File: src/rtl/instr_sequencer.sv
// -----------------------------------------------------------------------------
// instr_sequencer
// Multi-cycle control front end for the regfile/ALU datapath. Fetches 32-bit
// instructions over a req/ack memory port, decodes ADDI/ADD/BNE, drives the
// register-file addresses, write enable and immediate, and resolves BNE
// branches from the datapath EQ flag.
// FSM: FETCH -> DECODE -> EXEC -> FETCH, HALT is terminal until rst.
//
// Ports:
//   clk, rst              single rising-edge clock, async active-high reset
//   imem_req/imem_addr    fetch request and address (address = pc)
//   imem_ack/imem_rdata   fetch data valid strobe and instruction word
//   AD1/AD2/AD3           rs1 / rs2 / rd register addresses
//   WE3                   register write enable (one EXEC cycle)
//   ALUsrc                1 = Immop is ALU operand 2, 0 = RD2
//   Immop                 sign-extended immediate
//   EQ                    datapath flag, ALU operand1 == operand2
//   pc                    current program counter
//   halted                sticky halt indicator
//
// Optional feature: define INSTRET_CNT_EN to add the 32-bit 'instret' output,
// a retired-instruction counter (zero on reset, frozen in HALT).
// -----------------------------------------------------------------------------
module instr_sequencer #(
   parameter int                  DATA_WIDTH = 32,
   parameter int                  ADD_WIDTH  = 5,
   parameter int                  PC_WIDTH   = 32,
   parameter logic [PC_WIDTH-1:0] RESET_PC   = {PC_WIDTH{1'b0}}
) (
   input  logic                  clk,
   input  logic                  rst,
   output logic                  imem_req,
   output logic [PC_WIDTH-1:0]   imem_addr,
   input  logic                  imem_ack,
   input  logic [31:0]           imem_rdata,
   output logic [ADD_WIDTH-1:0]  AD1,
   output logic [ADD_WIDTH-1:0]  AD2,
   output logic [ADD_WIDTH-1:0]  AD3,
   output logic                  WE3,
   output logic                  ALUsrc,
   output logic [DATA_WIDTH-1:0] Immop,
   input  logic                  EQ,
   output logic [PC_WIDTH-1:0]   pc,
   output logic                  halted
`ifdef INSTRET_CNT_EN
   ,
   output logic [31:0]           instret
`endif
);

   typedef enum logic [1:0] {
      ST_FETCH  = 2'd0,
      ST_DECODE = 2'd1,
      ST_EXEC   = 2'd2,
      ST_HALT   = 2'd3
   } state_t;

   typedef enum logic [1:0] {
      K_BAD  = 2'd0,
      K_ADDI = 2'd1,
      K_ADD  = 2'd2,
      K_BNE  = 2'd3
   } kind_t;

   // Classify an instruction word; anything not recognised is K_BAD.
   function automatic kind_t decode_kind(input logic [31:0] w);
      kind_t k;
      k = K_BAD;
      if ((w[6:0] == 7'b0010011) && (w[14:12] == 3'b000)) begin
         k = K_ADDI;
      end else if ((w[6:0] == 7'b0110011) && (w[14:12] == 3'b000) && (w[31:25] == 7'b0000000)) begin
         k = K_ADD;
      end else if ((w[6:0] == 7'b1100011) && (w[14:12] == 3'b001)) begin
         k = K_BNE;
      end else begin
         k = K_BAD;
      end
      return k;
   endfunction

   state_t                state_r, state_s;
   kind_t                 kind_r, kind_s;
   logic [PC_WIDTH-1:0]   pc_r, pc_s, tgt_s;
   logic                  req_r, req_s;
   logic                  we3_r, we3_s;
   logic [ADD_WIDTH-1:0]  ad1_r, ad1_s, ad2_r, ad2_s, ad3_r, ad3_s;
   logic                  alusrc_r, alusrc_s;
   logic [DATA_WIDTH-1:0] imm_r, imm_s;
   logic                  halted_r, halted_s;
`ifdef INSTRET_CNT_EN
   logic [31:0]           instret_r, instret_s;
`endif

   // Next-state and next-output logic; decode happens on the accepting fetch
   // edge so the register addresses are already valid during DECODE.
   always_comb begin
      state_s  = state_r;
      kind_s   = kind_r;
      pc_s     = pc_r;
      req_s    = req_r;
      we3_s    = 1'b0;
      ad1_s    = ad1_r;
      ad2_s    = ad2_r;
      ad3_s    = ad3_r;
      alusrc_s = alusrc_r;
      imm_s    = imm_r;
      halted_s = halted_r;
      tgt_s    = pc_r + PC_WIDTH'(32'd4);
`ifdef INSTRET_CNT_EN
      instret_s = instret_r;
`endif
      case (state_r)
         ST_FETCH: begin
            // An ack only counts while our request is actually up.
            if (req_r && imem_ack) begin
               req_s   = 1'b0;
               kind_s  = decode_kind(imem_rdata);
               state_s = ST_DECODE;
               case (kind_s)
                  K_ADDI: begin
                     ad1_s    = ADD_WIDTH'(imem_rdata[19:15]);
                     ad2_s    = {ADD_WIDTH{1'b0}};
                     ad3_s    = ADD_WIDTH'(imem_rdata[11:7]);
                     alusrc_s = 1'b1;
                     imm_s    = {{(DATA_WIDTH-12){imem_rdata[31]}}, imem_rdata[31:20]};
                  end
                  K_ADD: begin
                     ad1_s    = ADD_WIDTH'(imem_rdata[19:15]);
                     ad2_s    = ADD_WIDTH'(imem_rdata[24:20]);
                     ad3_s    = ADD_WIDTH'(imem_rdata[11:7]);
                     alusrc_s = 1'b0;
                     imm_s    = {DATA_WIDTH{1'b0}};
                  end
                  K_BNE: begin
                     ad1_s    = ADD_WIDTH'(imem_rdata[19:15]);
                     ad2_s    = ADD_WIDTH'(imem_rdata[24:20]);
                     ad3_s    = {ADD_WIDTH{1'b0}};
                     alusrc_s = 1'b0;
                     imm_s    = {{(DATA_WIDTH-13){imem_rdata[31]}}, imem_rdata[31], imem_rdata[7],
                                 imem_rdata[30:25], imem_rdata[11:8], 1'b0};
                  end
                  default: begin
                     // Illegal word: datapath controls keep their last values.
                     alusrc_s = alusrc_r;
                  end
               endcase
            end else begin
               req_s = 1'b1;
            end
         end
         ST_DECODE: begin
            if (kind_r == K_BAD) begin
               state_s  = ST_HALT;
               halted_s = 1'b1;
            end else begin
               state_s = ST_EXEC;
               // Writes to x0 are suppressed rather than issued.
               we3_s   = (kind_r != K_BNE) && (ad3_r != {ADD_WIDTH{1'b0}});
            end
         end
         ST_EXEC: begin
            if ((kind_r == K_BNE) && !EQ) begin
               tgt_s = pc_r + imm_r[PC_WIDTH-1:0];
            end else begin
               tgt_s = pc_r + PC_WIDTH'(32'd4);
            end
            // A target that is not word aligned stops the machine in place.
            if (tgt_s[1]) begin
               state_s  = ST_HALT;
               halted_s = 1'b1;
               req_s    = 1'b0;
            end else begin
               pc_s    = tgt_s;
               state_s = ST_FETCH;
               req_s   = 1'b1;
`ifdef INSTRET_CNT_EN
               instret_s = instret_r + 32'd1;
`endif
            end
         end
         ST_HALT: begin
            halted_s = 1'b1;
            req_s    = 1'b0;
         end
         default: begin
            state_s  = ST_HALT;
            halted_s = 1'b1;
            req_s    = 1'b0;
         end
      endcase
   end

   // State and registered-output update with asynchronous reset.
   always_ff @(posedge clk or posedge rst) begin
      if (rst) begin
         state_r  <= ST_FETCH;
         kind_r   <= K_BAD;
         pc_r     <= RESET_PC;
         req_r    <= 1'b0;
         we3_r    <= 1'b0;
         ad1_r    <= {ADD_WIDTH{1'b0}};
         ad2_r    <= {ADD_WIDTH{1'b0}};
         ad3_r    <= {ADD_WIDTH{1'b0}};
         alusrc_r <= 1'b0;
         imm_r    <= {DATA_WIDTH{1'b0}};
         halted_r <= 1'b0;
`ifdef INSTRET_CNT_EN
         instret_r <= 32'd0;
`endif
      end else begin
         state_r  <= state_s;
         kind_r   <= kind_s;
         pc_r     <= pc_s;
         req_r    <= req_s;
         we3_r    <= we3_s;
         ad1_r    <= ad1_s;
         ad2_r    <= ad2_s;
         ad3_r    <= ad3_s;
         alusrc_r <= alusrc_s;
         imm_r    <= imm_s;
         halted_r <= halted_s;
`ifdef INSTRET_CNT_EN
         instret_r <= instret_s;
`endif
      end
   end

   assign imem_req  = req_r;
   assign imem_addr = pc_r;
   assign pc        = pc_r;
   assign AD1       = ad1_r;
   assign AD2       = ad2_r;
   assign AD3       = ad3_r;
   assign WE3       = we3_r;
   assign ALUsrc    = alusrc_r;
   assign Immop     = imm_r;
   assign halted    = halted_r;
`ifdef INSTRET_CNT_EN
   assign instret   = instret_r;
`endif

endmodule

File: config.mk
export PLATFORM = asap7
export DESIGN_NAME = instr_sequencer
export DESIGN_NICKNAME = d
export VERILOG_FILES = /design/src/rtl/instr_sequencer.sv
export SDC_FILE = /design/constraint.sdc
export NUM_CORES = 1
export LEC_CHECK = 0
export ABC_AREA = 1
export BUFFER_PORTS_ARGS = -buffer_cell BUFx2_ASAP7_75t_R
export CELL_PAD_IN_SITES_DETAIL_PLACEMENT = 0
export CELL_PAD_IN_SITES_GLOBAL_PLACEMENT = 1
export CORE_MARGIN = 1
export CORE_UTILIZATION = 48
export CORNER = TC
export CTS_BUF_LIST = BUFx16f_ASAP7_75t_R
export DETAILED_ROUTE_END_ITERATION = 10
export PLACE_DENSITY_LB_ADDON = 0.2
export SYNTH_ARGS = -nofsm -noshare
export SYNTH_HDL_FRONTEND = slang
export SYNTH_SLANG_ARGS = --single-unit
File: constraint.sdc
# times in ps, capacitances in fF
create_clock -name clk -period 700 [get_ports clk]
set_input_delay 210 -clock clk [delete_from_list [all_inputs] [get_ports clk]]
set_output_delay 210 -clock clk [all_outputs]
set_load 3 [all_outputs]
; ---- Yosys cells after proc, flatten, opt, wreduce, memory -nomap -nowiden
; Index checks and enable logic that the tools add are counted.
[classes]
reduce_logical = 30
n_mux = 23
eq_ne = 15
addsub = 2
bitwise_logic = 1
[ops]
columns = operator, n
row1 = 32-bit case mux with 3 select lines, 1
row2 = 32-bit 2-to-1 mux, 2
row3 = 32-bit by 3-bit adder with 32-bit output (second input constant), 1
row4 = 32-bit adder, 1
row5 = 5-bit case mux with 2 select lines, 2
row6 = 3-bit AND reduction, 5
row7 = 2-bit 2-to-1 mux, 7
row8 = 3-bit nonzero test, 4
row9 = 2-bit equality test (second input constant), 5
row10 = 2-bit != test (second input constant), 4
row11 = 7-bit by 5-bit equality test with 1-bit output (second input constant), 1
row12 = 7-bit by 6-bit equality test with 1-bit output (second input constant), 1
row13 = 7-bit equality test (second input constant), 1
row14 = 1-bit logical AND, 7
row15 = 7-bit zero test, 1
row16 = 1-bit 2-to-1 mux, 7
row17 = 1-bit case mux with 3 select lines, 2
row18 = 2-bit case mux with 3 select lines, 1
row19 = 2-bit AND reduction, 3
row20 = 5-bit nonzero test, 1
row21 = 2-bit by 1-bit equality test with 1-bit output (second input constant), 2
row22 = 2-bit zero test, 2
row23 = 2-bit nonzero test, 2
row24 = 2-bit OR reduction, 2
row25 = 6 further kinds, 6
[totals]
register_bits = 86
output_inout_bits = 115

; ---- Depth between registers and ports, before layout
; Gate-level depths: netlist of the first run.
[logic_depth]
word_depth = 11
depth_mapped = 13
mapped_depth_nobuf = 12

; ---- Least setup slack after synthesis of the first run
; No wires, ideal clock.
[synth_path]
kind = input-to-reg
start = in imem_rdata[2]
end = reg imm_r[6] (netlist: Immop[6])
cell_stages = 8
required_ps = 691.5
arrival_ps = 418.5
setup_ps = 8.5
setup_slack_ps = 273.0
cell_sequence = NOR2x1 AND3x1 AND3x1 AND2x2 OA21x2 BUFx2 NOR2x1 AO21x1
[synth_between]
elab_chain_cells = 10
[synth_lines]
columns = item, line
row1 = "start, declared", 35  ; input logic [31:0] imem_rdata,
row2 = 7-bit equality test / 7-bit by 6-bit equality test with 1-bit output (equally long branches), "73, 71"
row3 = "1-bit logical AND, on equally long branches", "73, 71"
row4 = 2-bit 2-to-1 mux / 1-bit logical AND (equally long branches), "73, 71"
row5 = 2-bit 2-to-1 mux, 71  ; end else if ((w[6:0] == 7'b0110011) && (w[14:12] == 3'b000) && (w[31:25] == 7'b0000000)) begin
row6 = 2-bit 2-to-1 mux (*), 69  ; if ((w[6:0] == 7'b0010011) && (w[14:12] == 3'b000)) begin
row7 = 2-bit 2-to-1 mux (*), 115  ; if (req_r && imem_ack) begin
row8 = 2-bit 2-to-1 mux (*), 112  ; case (state_r)
row9 = 2-bit equality test / 2-bit by 1-bit equality test with 1-bit output (equally long branches), 119  ; case (kind_s)
row10 = 3-bit nonzero test (no line), n/a
row11 = 3-bit AND reduction (no line), n/a
row12 = "end signal, assigned", 205  ; imm_r <= {DATA_WIDTH{1'b0}};
row13 = "end signal, assigned", 220  ; imm_r <= imm_s;
row14 = "end, declared", 88  ; logic [DATA_WIDTH-1:0] imm_r, imm_s;
; Mark *: on every way between the ends. The rest lies on a longest branch, timed or not. The select of a mux whose other input is x is not followed.
; A chain may end at the register's enable or synchronous reset.

; ---- Worst setup path in the final report of the first run
[layout_path]
start = in EQ
end = reg pc_r[11] (netlist: imem_addr[11])
[layout_between]
elab_chain_cells = 6
[layout_lines]
columns = item, line
row1 = "start, declared", 42  ; input logic EQ,
row2 = 1-bit zero test (*), 162  ; if ((kind_r == K_BNE) && !EQ) begin
row3 = 1-bit logical AND (*), 162
row4 = 32-bit 2-to-1 mux (*), 162
row5 = 32-bit 2-to-1 mux (*), 112
row6 = 1-bit inverter (no line), n/a
row7 = 2-bit AND reduction (no line), n/a
row8 = "end signal, assigned", 213  ; pc_r <= pc_s;
row9 = "end, declared", 83  ; logic [PC_WIDTH-1:0] pc_r, pc_s, tgt_s;
; Marks and branches as above.

==> results of run 1 <==
-- power by group through the flow --
stage,Clock (mW),Sequential [mW],Combinational [mW]
floorplan,0,0.146,0.346
global placement,0,0.164,0.380
detailed placement,0,0.164,0.381
CTS,0.160,0.162,0.382
global route,0.164,0.164,0.398
finish,0.159,0.162,0.381
-- flip-flops by register name, summed over array words and instances, names as in the netlist, 2 cells and up --
name	cells
AD2	5
Immop	13
kind_r	2
state_r	2
AD3	5
AD1	5
imem_addr	31
-- Yosys cell counts --
cell type	n
AND2x2_ASAP7_75t_R	18
AND2x4_ASAP7_75t_R	2
AND3x1_ASAP7_75t_R	21
AND4x1_ASAP7_75t_R	5
AND5x1_ASAP7_75t_R	1
AO21x1_ASAP7_75t_R	55
AO22x1_ASAP7_75t_R	11
AOI211x1_ASAP7_75t_R	2
AOI21x1_ASAP7_75t_R	98
AOI22x1_ASAP7_75t_R	10
BUFx12f_ASAP7_75t_R	1
BUFx2_ASAP7_75t_R	81
BUFx3_ASAP7_75t_R	5
BUFx4f_ASAP7_75t_R	1
BUFx6f_ASAP7_75t_R	3
DFFASRHQNx1_ASAP7_75t_R	67
FAx1_ASAP7_75t_R	1
INVx1_ASAP7_75t_R	137
INVx2_ASAP7_75t_R	7
INVx3_ASAP7_75t_R	1
MAJx2_ASAP7_75t_R	4
NAND2x1_ASAP7_75t_R	72
NAND2x2_ASAP7_75t_R	9
NAND3x1_ASAP7_75t_R	4
NOR2x1_ASAP7_75t_R	108
NOR2x2_ASAP7_75t_R	3
NOR3x1_ASAP7_75t_R	5
NOR3x2_ASAP7_75t_R	1
OA211x2_ASAP7_75t_R	5
OA21x2_ASAP7_75t_R	47
OA22x2_ASAP7_75t_R	1
OAI21x1_ASAP7_75t_R	58
OAI22x1_ASAP7_75t_R	2
OR2x2_ASAP7_75t_R	4
OR3x1_ASAP7_75t_R	6
OR4x1_ASAP7_75t_R	8
TIEHIx1_ASAP7_75t_R	1
TIELOx1_ASAP7_75t_R	1
XNOR2x2_ASAP7_75t_R	18
XOR2x2_ASAP7_75t_R	37
-- worst max-delay path, cell delays in order --
cell and delay, ps:
BUFx2_ASAP7_75t_R 15, OR3x1_ASAP7_75t_R 19, BUFx3_ASAP7_75t_R 55, INVx1_ASAP7_75t_R 56
BUFx6f_ASAP7_75t_R 47, OA21x2_ASAP7_75t_R 35, AO21x1_ASAP7_75t_R 26, AOI22x1_ASAP7_75t_R 15
-- layout make-up --
| type | instances | area, um^2 |
|---|---|---|
| Clock inverter | 7 | 1.17 |
| Multi-Input combinational cell | 616 | 66.9 |
| Sequential cell | 67 | 25.4 |
| Tie cell | 69 | 3.02 |
| Timing Repair Buffer | 155 | 11.5 |
| Clock buffer | 9 | 2.89 |
| Inverter | 145 | 6.49 |
| Tap cell | 108 | 3.15 |
| Fill cell | 1329 | 95.3 |
-- metrics by stage --
step | instance area (um^2) | hold slack, ps
2_1_floorplan | 109 | 62.6
3_3_place_gp | 116 | 66.1
3_5_place_dp | 116 | 66.5
4_1_cts | 120 | 67.3
5_1_grt | 120 | 69.3
6_report | 120 | 68.0
-- metal layers --
layer	vias to the layer above	global-route usage	wire, um
M4	85	0.0348	210
M2	4479	0.220	895
M1	3130	-	-
M3	420	0.230	1290
M5	0	0.0222	69
M7	-	0	0
M6	0	0	0
-- kinds of logic (layout without fill, tap and decap cells) --
family,Yosys count,count (layout),share of synthesized area
compound gates,289,289,0.303
xor+xnor,55,55,0.0832
fa+ha+maj,5,5,0.00688
buf+inv,236,316,0.129
flops,67,67,0.240
other cells,2,69,0.000825
simple gates,267,267,0.238
-- cell usage in the layout (no fill, tap or decap), types with 10 or more instances in the layout --
| master | count |
|---|---|
| NAND2x1_ASAP7_75t_R | 72 |
| XNOR2x2_ASAP7_75t_R | 18 |
| AO21x1_ASAP7_75t_R | 55 |
| DFFASRHQNx1_ASAP7_75t_R | 67 |
| INVx1_ASAP7_75t_R | 136 |
| TIEHIx1_ASAP7_75t_R | 67 |
| AND3x1_ASAP7_75t_R | 21 |
| AND2x2_ASAP7_75t_R | 18 |
| AO22x1_ASAP7_75t_R | 11 |
| BUFx2_ASAP7_75t_R | 148 |
| AOI21x1_ASAP7_75t_R | 98 |
| AOI22x1_ASAP7_75t_R | 10 |
| NOR2x1_ASAP7_75t_R | 108 |
| OAI21x1_ASAP7_75t_R | 58 |
| XOR2x2_ASAP7_75t_R | 37 |
| OA21x2_ASAP7_75t_R | 47 |
-- path summary, 6_finish.rpt --
path	from	end	slack, ps	cells past startpoint
hold / removal	halted	halted	68	2
min in group asynchronous	rst	state_r[1]	201	2
setup / recovery	EQ	imem_addr[11]	222	8
setup reg to reg	Immop[30]	imem_addr[26]	316	13
hold reg to reg	halted	halted	68	2
max in group asynchronous	rst	imem_addr[28]	382	3
==> summary.txt, run 1 <==
Pwr
  • Proportion of power drawn by combinational gates: 0.542
  • Switching share of power: 0.477
  • Static leakage: 108 nW
  • Sequential fraction of design power: 0.231
  • Total power consumption of the routed design: 0.702 mW
  • Max rail drop VDD: 2850 uV
  • Internal power of the cells: 0.367 mW
  • Sw power: 0.335 mW
  • Total power density per cell area: 5830 nW/um^2
  • Clock share of power: 0.227

Critical path
  • Worst setup EP type: register
  • Critical setup path kind: input pin to register
  • Arrival time of data at the critical path endpoint: 498 ps
  • Top fanout value on the critical path: 29
  • Data required time at the worst endpoint: 719 ps
  • Type of element launching the critical path: input pin

Clock network
  • # hold bufs at CTS: 0
  • Root buffer cell: BUFx16f_ASAP7_75t_R
  • CTS H-tree lvls: 3
  • CTS clk-pin slew, worst paths: 12 ps
  • Clock insertion delay at the later pin of the skew report: 50 ps
  • Clock sinks: 67
  • Cts bufs inserted: 9
  • Post-CTS Repair Setup Buffers: 0
  • Maximum root-to-sink buffer count: 2
  • Cts repair resizes: 0
  • Clock tree from TritonCTS: built

Placement
  • Place WS: 178 ps
  • Half-perimeter wire length of the detailed placement result: 1980 um
  • Weighted congestion reported at the end of routability-driven placement: 0.590
  • IO buf count: 148
  • # placed instances: 1160

Finish
  • Post-layout utilization of the core: 0.558
  • # nets final: 1100
  • Area growth, synth to finish: 13.6%
  • Antenna cells: 0
  • Count of placed standard cells in the final layout, fillers left out: 1176
  • Share of final-layout standard cells stronger than drive strength 1: 0.308

STA
  • Final hold vios: 0
  • Share of the cycle needed by the critical path after routing: 0.683
  • Final min period: 478 ps
  • RSZ-0062 raised after global routing: false
  • Pins Over Slew Limit: 0
  • Worst Tran Pin Value: 223 ps
  • Worst slew margin relative to its limit: 0.302
  • Setup violations, final: 0
  • Sum Neg Setup Slack: 0 ps
  • Worst setup slack after layout: 222 ps
  • Max Fclk: 2090 MHz
  • Clk_skew: 5.05 ps

Global routing
  • Largest net degree at the start of global routing: 47
  • Global-route wire length before repair: 3810 um
  • Number of global-route vias before repair: 7604
  • Total global routing track utilization: 0.105
  • Congestion Overflow GR: 0

Min path
  • Min-delay worst type: register to register

Drt
  • Final routed wirelength across all metal layers: 2460 um
  • DRC errors left: 0
  • DRC violation total after the first TritonRoute iteration: 136
  • Number of optimization iterations in the first detailed-route pass: 4
  • Number of vias per cell: 6.90
  • ANT nets after route: 0
  • WL per Instance: 2.09 um
  • Count of vias placed by the detailed router: 8114

Floorplanning
  • Chip Width: 16.9 um
  • Site row count: 54
  • Number of top-level design ports: 151
  • Placeable core region: 216 um^2
  • Initial standard-cell utilization of the core: 0.491
  • Die Y-Extent: 16.9 um
  • Die Area: 284 um^2

Status
  • Result of the run: completed

Yosys
  • Seq/Total Area, Yosys: 0.240
  • #FFs+latches synth: 67
  • Top-area cell type share of the netlist area: 0.240
  • Cell types occupying the most area after synthesis: DFFASRHQNx1_ASAP7_75t_R 24%, AOI21x1_ASAP7_75t_R 11%, NOR2x1_ASAP7_75t_R 8.9%
  • Total standard cell area after synthesis: 106 um^2
  • Gate Count Post-Synth: 921
  • Cell type contributing the most total cell area after synthesis: DFFASRHQNx1_ASAP7_75t_R
  • Average cell area after synthesis: 0.115 um^2
  • Synth Warn #: 1
  • Distinct cell type count after synthesis: 40

Flow run
  • Max-cap check violation count: 0
Power figures use the tool's default switching activity.
==> inputs of run 2 (changes only) <==
--- a/config.mk
+++ b/config.mk
@@ -10,7 +10,7 @@
 export CELL_PAD_IN_SITES_DETAIL_PLACEMENT = 0
 export CELL_PAD_IN_SITES_GLOBAL_PLACEMENT = 1
 export CORE_MARGIN = 1
-export CORE_UTILIZATION = 48
+export CORE_UTILIZATION = 44
 export CORNER = TC
 export CTS_BUF_LIST = BUFx16f_ASAP7_75t_R
 export DETAILED_ROUTE_END_ITERATION = 10
==> constraint.sdc (replaced) <==
# times in ps, capacitances in fF
create_clock -name clk -period 455 [get_ports clk]
set_input_delay 136.5 -clock clk [delete_from_list [all_inputs] [get_ports clk]]
set_output_delay 136.5 -clock clk [all_outputs]
set_load 3 [all_outputs]
==> summary.txt, run 2 (synthesized netlist as in run 1, its figures left out) <==
Placement
  • # placed instances: 1171
  • Place WS: 63.7 ps
  • Weighted congestion reported at the end of routability-driven placement: 0.580
  • IO buf count: 148
  • Half-perimeter wire length of the detailed placement result: 2020 um

STA
  • Clk_skew: 4.48 ps
  • Pins Over Slew Limit: 0
  • Worst Tran Pin Value: 140 ps
  • Max Fclk: 2410 MHz
  • Final min period: 416 ps
  • Setup violations, final: 0
  • Final hold vios: 0
  • Sum Neg Setup Slack: 0 ps
  • Worst slew margin relative to its limit: 0.561
  • Worst setup slack after layout: 39.4 ps
  • RSZ-0062 raised after global routing: false
  • Share of the cycle needed by the critical path after routing: 0.914

Clock network
  • Cts repair resizes: 0
  • Clock tree from TritonCTS: built
  • CTS clk-pin slew, worst paths: 13 ps
  • Cts bufs inserted: 9
  • Clock insertion delay at the later pin of the skew report: 50 ps
  • CTS H-tree lvls: 3
  • Clock sinks: 67
  • Post-CTS Repair Setup Buffers: 0
  • # hold bufs at CTS: 0
  • Root buffer cell: BUFx16f_ASAP7_75t_R
  • Maximum root-to-sink buffer count: 2

Floorplanning
  • Number of top-level design ports: 151
  • Die Area: 307 um^2
  • Die Y-Extent: 17.5 um
  • Chip Width: 17.5 um
  • Initial standard-cell utilization of the core: 0.446
  • Placeable core region: 238 um^2
  • Site row count: 57

Finish
  • # nets final: 1105
  • Commonest non-fill, non-tap cells in the layout: 148 x BUFx2_ASAP7_75t_R, 136 x INVx1_ASAP7_75t_R, 108 x NOR2x1_ASAP7_75t_R, 98 x AOI21x1_ASAP7_75t_R, 72 x NAND2x1_ASAP7_75t_R
  • Filler cell count in the final layout: 1401
  • Most common cell after layout, fill and taps aside: BUFx2_ASAP7_75t_R
  • Max reg flops: 31
  • Count of placed standard cells in the final layout, fillers left out: 1187
  • Antenna cells: 0
  • Share of final-layout standard cells stronger than drive strength 1: 0.311
  • Area growth, synth to finish: 14.6%
  • Post-layout utilization of the core: 0.511

Flow run
  • Max-cap check violation count: 0

Critical path
  • Maximum single-stage delay on the critical path: 95 ps
  • Top fanout value on the critical path: 33
  • Data required time at the worst endpoint: 319 ps
  • Type of element launching the critical path: register
  • Worst setup EP type: output pin
  • Critical setup path kind: register to output pin
  • Sequence of cells on the critical path: INVx1, BUFx6f, BUFx2
  • Standard cell with the maximum stage delay on the critical path: DFFASRHQNx1_ASAP7_75t_R
  • Arrival time of data at the critical path endpoint: 279 ps

Drt
  • Final routed wirelength across all metal layers: 2480 um
  • Count of vias placed by the detailed router: 8007
  • ANT nets after route: 0
  • DRC errors left: 0
  • WL M3: 1280 um
  • Number of vias per cell: 6.75
  • WL per Instance: 2.09 um
  • Number of optimization iterations in the first detailed-route pass: 3
  • Top routing layer in use: M5
  • M2 layer wirelength in the final routing: 948 um
  • DRC violation total after the first TritonRoute iteration: 117
  • Routed M4 length: 181 um

Global routing
  • Largest net degree at the start of global routing: 68
  • Total global routing track utilization: 0.0990
  • Global-route wire length before repair: 3860 um
  • Number of global-route vias before repair: 7510
  • Congestion Overflow GR: 0

Pwr
  • Max rail drop VDD: 3510 uV
  • Switching share of power: 0.476
  • Total power density per cell area: 8900 nW/um^2
  • Clock share of power: 0.225
  • Internal power of the cells: 0.566 mW
  • Static leakage: 110 nW
  • Proportion of power drawn by combinational gates: 0.545
  • Sequential fraction of design power: 0.230
  • Sw power: 0.514 mW

Status
  • Result of the run: completed

Min path
  • Min-delay worst type: register to register
==> run 2: cell types whose count changed in the layout (fill, tap and decap cells not counted) <==
cell	delta
BUFx3_ASAP7_75t_R	-2
BUFx6f_ASAP7_75t_R	+7
CKINVDCx5p33_ASAP7_75t_R	+1
CKINVDCx6p67_ASAP7_75t_R	-1
INVx3_ASAP7_75t_R	-1
INVx5_ASAP7_75t_R	+2
INVx6_ASAP7_75t_R	-1
==> run 2: worst paths after layout <==
check | from | end | slack (ps) | depth (start not counted)
worst max-delay path | Immop[30] | Immop[14] | 39 | 3
worst min-delay path | imem_req | imem_req | 66 | 1
worst max register to register | Immop[30] | imem_addr[25] | 72 | 11
worst min register to register | imem_req | imem_req | 66 | 1
max in group asynchronous | rst | imem_addr[9] | 288 | 3
min in group asynchronous | rst | imem_addr[17] | 116 | 3
==> run 2: stage by stage <==
step / hold slack (ps) / power, mW / instance area, um^2
floorplan: 62.6 / 0.757 / 109
detailed placement: 66.0 / 0.843 / 117
finish: 66.3 / 1.08 / 121
CTS: 66.1 / 1.09 / 121
global placement: 65.8 / 0.841 / 117
global route: 68.2 / 1.12 / 121
==> run 2: critical path, delay by kind of cell (launching register included) <==
kind	cells	cell delay [ps]
buffers and inverters	3	128
flip-flops	1	95
==> run 2: area by class of cell <==
class                   count  area, um^2  area share
repair buffers            160        12.3       0.101
flip-flops and latches     67        25.4       0.209
well taps                 114        3.32      0.0274
tie cells                  69        3.02      0.0249
clock buffers               9        2.89      0.0238
inverters                 145        6.49      0.0534
clock inverters             7        1.15     0.00948
multi-input cells         616        66.9       0.551
==> run 2: power by group through the flow <==
stage,clock network [mW],registers [mW],logic (mW)
global route,0.252,0.252,0.618
detailed placement,0,0.252,0.592
floorplan,0,0.225,0.532
finish,0.243,0.249,0.589
CTS,0.245,0.249,0.593
global placement,0,0.251,0.589
==> run 2: routing by layer <==
metal,track usage,up-vias
M1,-,3140
M2,0.216,4434
M3,0.212,351
M4,0.0307,82
M5,0.0218,0
M6,0,0
M7,0,-
==> inputs of run 3 (changes only) <==
--- a/config.mk
+++ b/config.mk
@@ -15,6 +15,7 @@
 export CTS_BUF_LIST = BUFx16f_ASAP7_75t_R
 export DETAILED_ROUTE_END_ITERATION = 10
 export PLACE_DENSITY_LB_ADDON = 0.2
+export RECOVER_POWER = 100
 export SYNTH_ARGS = -nofsm -noshare
 export SYNTH_HDL_FRONTEND = slang
 export SYNTH_SLANG_ARGS = --single-unit
==> summary.txt, run 3 (synthesized netlist as in run 1, its figures left out) <==
Status
  • Result of the run: completed

Floorplanning
  • Site row count: 57
  • Placeable core region: 238 um^2
  • Die Area: 307 um^2
  • Number of top-level design ports: 151
  • Initial standard-cell utilization of the core: 0.446
  • Chip Width: 17.5 um
  • Die Y-Extent: 17.5 um

Placement
  • Half-perimeter wire length of the detailed placement result: 2020 um
  • Weighted congestion reported at the end of routability-driven placement: 0.580
  • # placed instances: 1171
  • IO buf count: 148
  • Post-DP Area: 117 um^2
  • Place WS: 63.7 ps

Drt
  • WL per Instance: 2.09 um
  • DRC violation total after the first TritonRoute iteration: 108
  • ANT nets after route: 0
  • Number of optimization iterations in the first detailed-route pass: 3
  • Final routed wirelength across all metal layers: 2480 um
  • WL M3: 1280 um
  • M2 layer wirelength in the final routing: 953 um
  • Number of vias per cell: 6.70
  • Routed M4 length: 175 um
  • DRC errors left: 0
  • Count of vias placed by the detailed router: 7957

STA
  • Final hold vios: 0
  • Clk_skew: 4.53 ps
  • Share of the cycle needed by the critical path after routing: 0.936
  • Setup violations, final: 0
  • Sum Neg Setup Slack: 0 ps
  • RSZ-0062 raised after global routing: false
  • Max Fclk: 2350 MHz
  • Final min period: 426 ps
  • Worst slew margin relative to its limit: 0.0192
  • Pins Over Slew Limit: 0
  • Worst setup slack after layout: 29.3 ps
  • Worst Tran Pin Value: 314 ps

Clock network
  • Root buffer cell: BUFx16f_ASAP7_75t_R
  • Post-CTS Repair Setup Buffers: 0
  • Cts bufs inserted: 9
  • Cts repair resizes: 0
  • CTS H-tree lvls: 3
  • CTS clk-pin slew, worst paths: 13 ps
  • Clock tree from TritonCTS: built
  • Clock insertion delay at the later pin of the skew report: 50 ps
  • # hold bufs at CTS: 0
  • Maximum root-to-sink buffer count: 2
  • Clock sinks: 67

Pwr
  • Max rail drop VDD: 3500 uV
  • Static leakage: 108 nW
  • Total power density per cell area: 8930 nW/um^2
  • Total power consumption of the routed design: 1.08 mW

Finish
  • Area growth, synth to finish: 13.9%
  • Flip-flop and latch area: 25.4 um^2
  • Most common cell after layout, fill and taps aside: BUFx2_ASAP7_75t_R
  • Max reg flops: 31
  • Share of final-layout standard cells stronger than drive strength 1: 0.304
  • Footprint of the multi-input gates: 66.7 um^2
  • Count of placed standard cells in the final layout, fillers left out: 1187
  • Filler cell count in the final layout: 1409
  • Final Cell Area: 121 um^2
  • # nets final: 1105
  • Antenna cells: 0
  • Commonest non-fill, non-tap cells in the layout: 155 x BUFx2_ASAP7_75t_R, 141 x INVx1_ASAP7_75t_R, 109 x NOR2x1_ASAP7_75t_R, 98 x AOI21x1_ASAP7_75t_R, 74 x NAND2x1_ASAP7_75t_R

Min path
  • Hold Path Depth: 1
  • Min-delay worst type: register to register

Critical path
  • R2R depth: 11
  • Worst setup EP type: output pin
  • Critical setup path kind: register to output pin
  • Data required time at the worst endpoint: 319 ps
  • Arrival time of data at the critical path endpoint: 289 ps
  • Top fanout value on the critical path: 33
  • Type of element launching the critical path: register

Global routing
  • Congestion Overflow GR: 0
  • Total global routing track utilization: 0.0990
  • Number of global-route vias before repair: 7510
  • Global-route wire length before repair: 3860 um
  • Largest net degree at the start of global routing: 68

Flow run
  • Max-cap check violation count: 0
## run 3: cell count changes in the layout (fill, tap and decap cells not counted)
cell,previous run,this run
NOR2x2_ASAP7_75t_R,3,2
NAND2x2_ASAP7_75t_R,9,7
BUFx6f_ASAP7_75t_R,8,2
INVx2_ASAP7_75t_R,8,3
INVx1_ASAP7_75t_R,136,141
NOR2x1_ASAP7_75t_R,108,109
BUFx3_ASAP7_75t_R,4,3
BUFx2_ASAP7_75t_R,148,155
NAND2x1_ASAP7_75t_R,72,74
## run 3: path summary, 6_finish.rpt
check | startpoint | end | slack [ps]
worst max-delay path | Immop[30] | Immop[14] | 29
worst min-delay path | imem_req | imem_req | 66
worst max register to register | Immop[30] | imem_addr[25] | 47
worst min register to register | imem_req | imem_req | 66
max in group asynchronous | rst | imem_addr[9] | 211
min in group asynchronous | rst | imem_addr[17] | 172
## run 3: report_power, final
group	total, mW	internal [mW]	switching [mW]
logic	0.587	0.224	0.362
registers	0.248	0.195	0.0535
clock network	0.243	0.145	0.0975
## run 3: layout make-up
cell class	count	share of cell area
Timing Repair Buffer	160	0.0982
Tap cell	114	0.0275
Multi-Input combinational cell	616	0.552
Inverter	145	0.0531
Sequential cell	67	0.210
Tie cell	69	0.0250
Clock buffer	9	0.0239
Clock inverter	7	0.00954
## run 3: layer usage
| metal | vias up | track usage | share of wire |
|---|---|---|---|
| M2 | 4397 | 0.216 | 0.38 |
| M5 | 0 | 0.0218 | 0.028 |
| M3 | 337 | 0.212 | 0.52 |
| M6 | 0 | 0 | 0 |
| M4 | 83 | 0.0307 | 0.071 |
| M7 | - | 0 | 0 |
| M1 | 3140 | - | - |
## run 3: metrics by stage
stage          hold WS (ps)  utilization
4_1_cts                66.1        0.511
3_3_place_gp           65.8        0.494
6_report               66.3        0.508
5_1_grt                68.2        0.508
2_1_floorplan          62.6            -
3_5_place_dp           66.0        0.494
## run 3: critical path, stage by stage (launching register included)
cell and delay, ps:
DFFASRHQNx1_ASAP7_75t_R 90, INVx1_ASAP7_75t_R 48, BUFx3_ASAP7_75t_R 56, BUFx2_ASAP7_75t_R 38
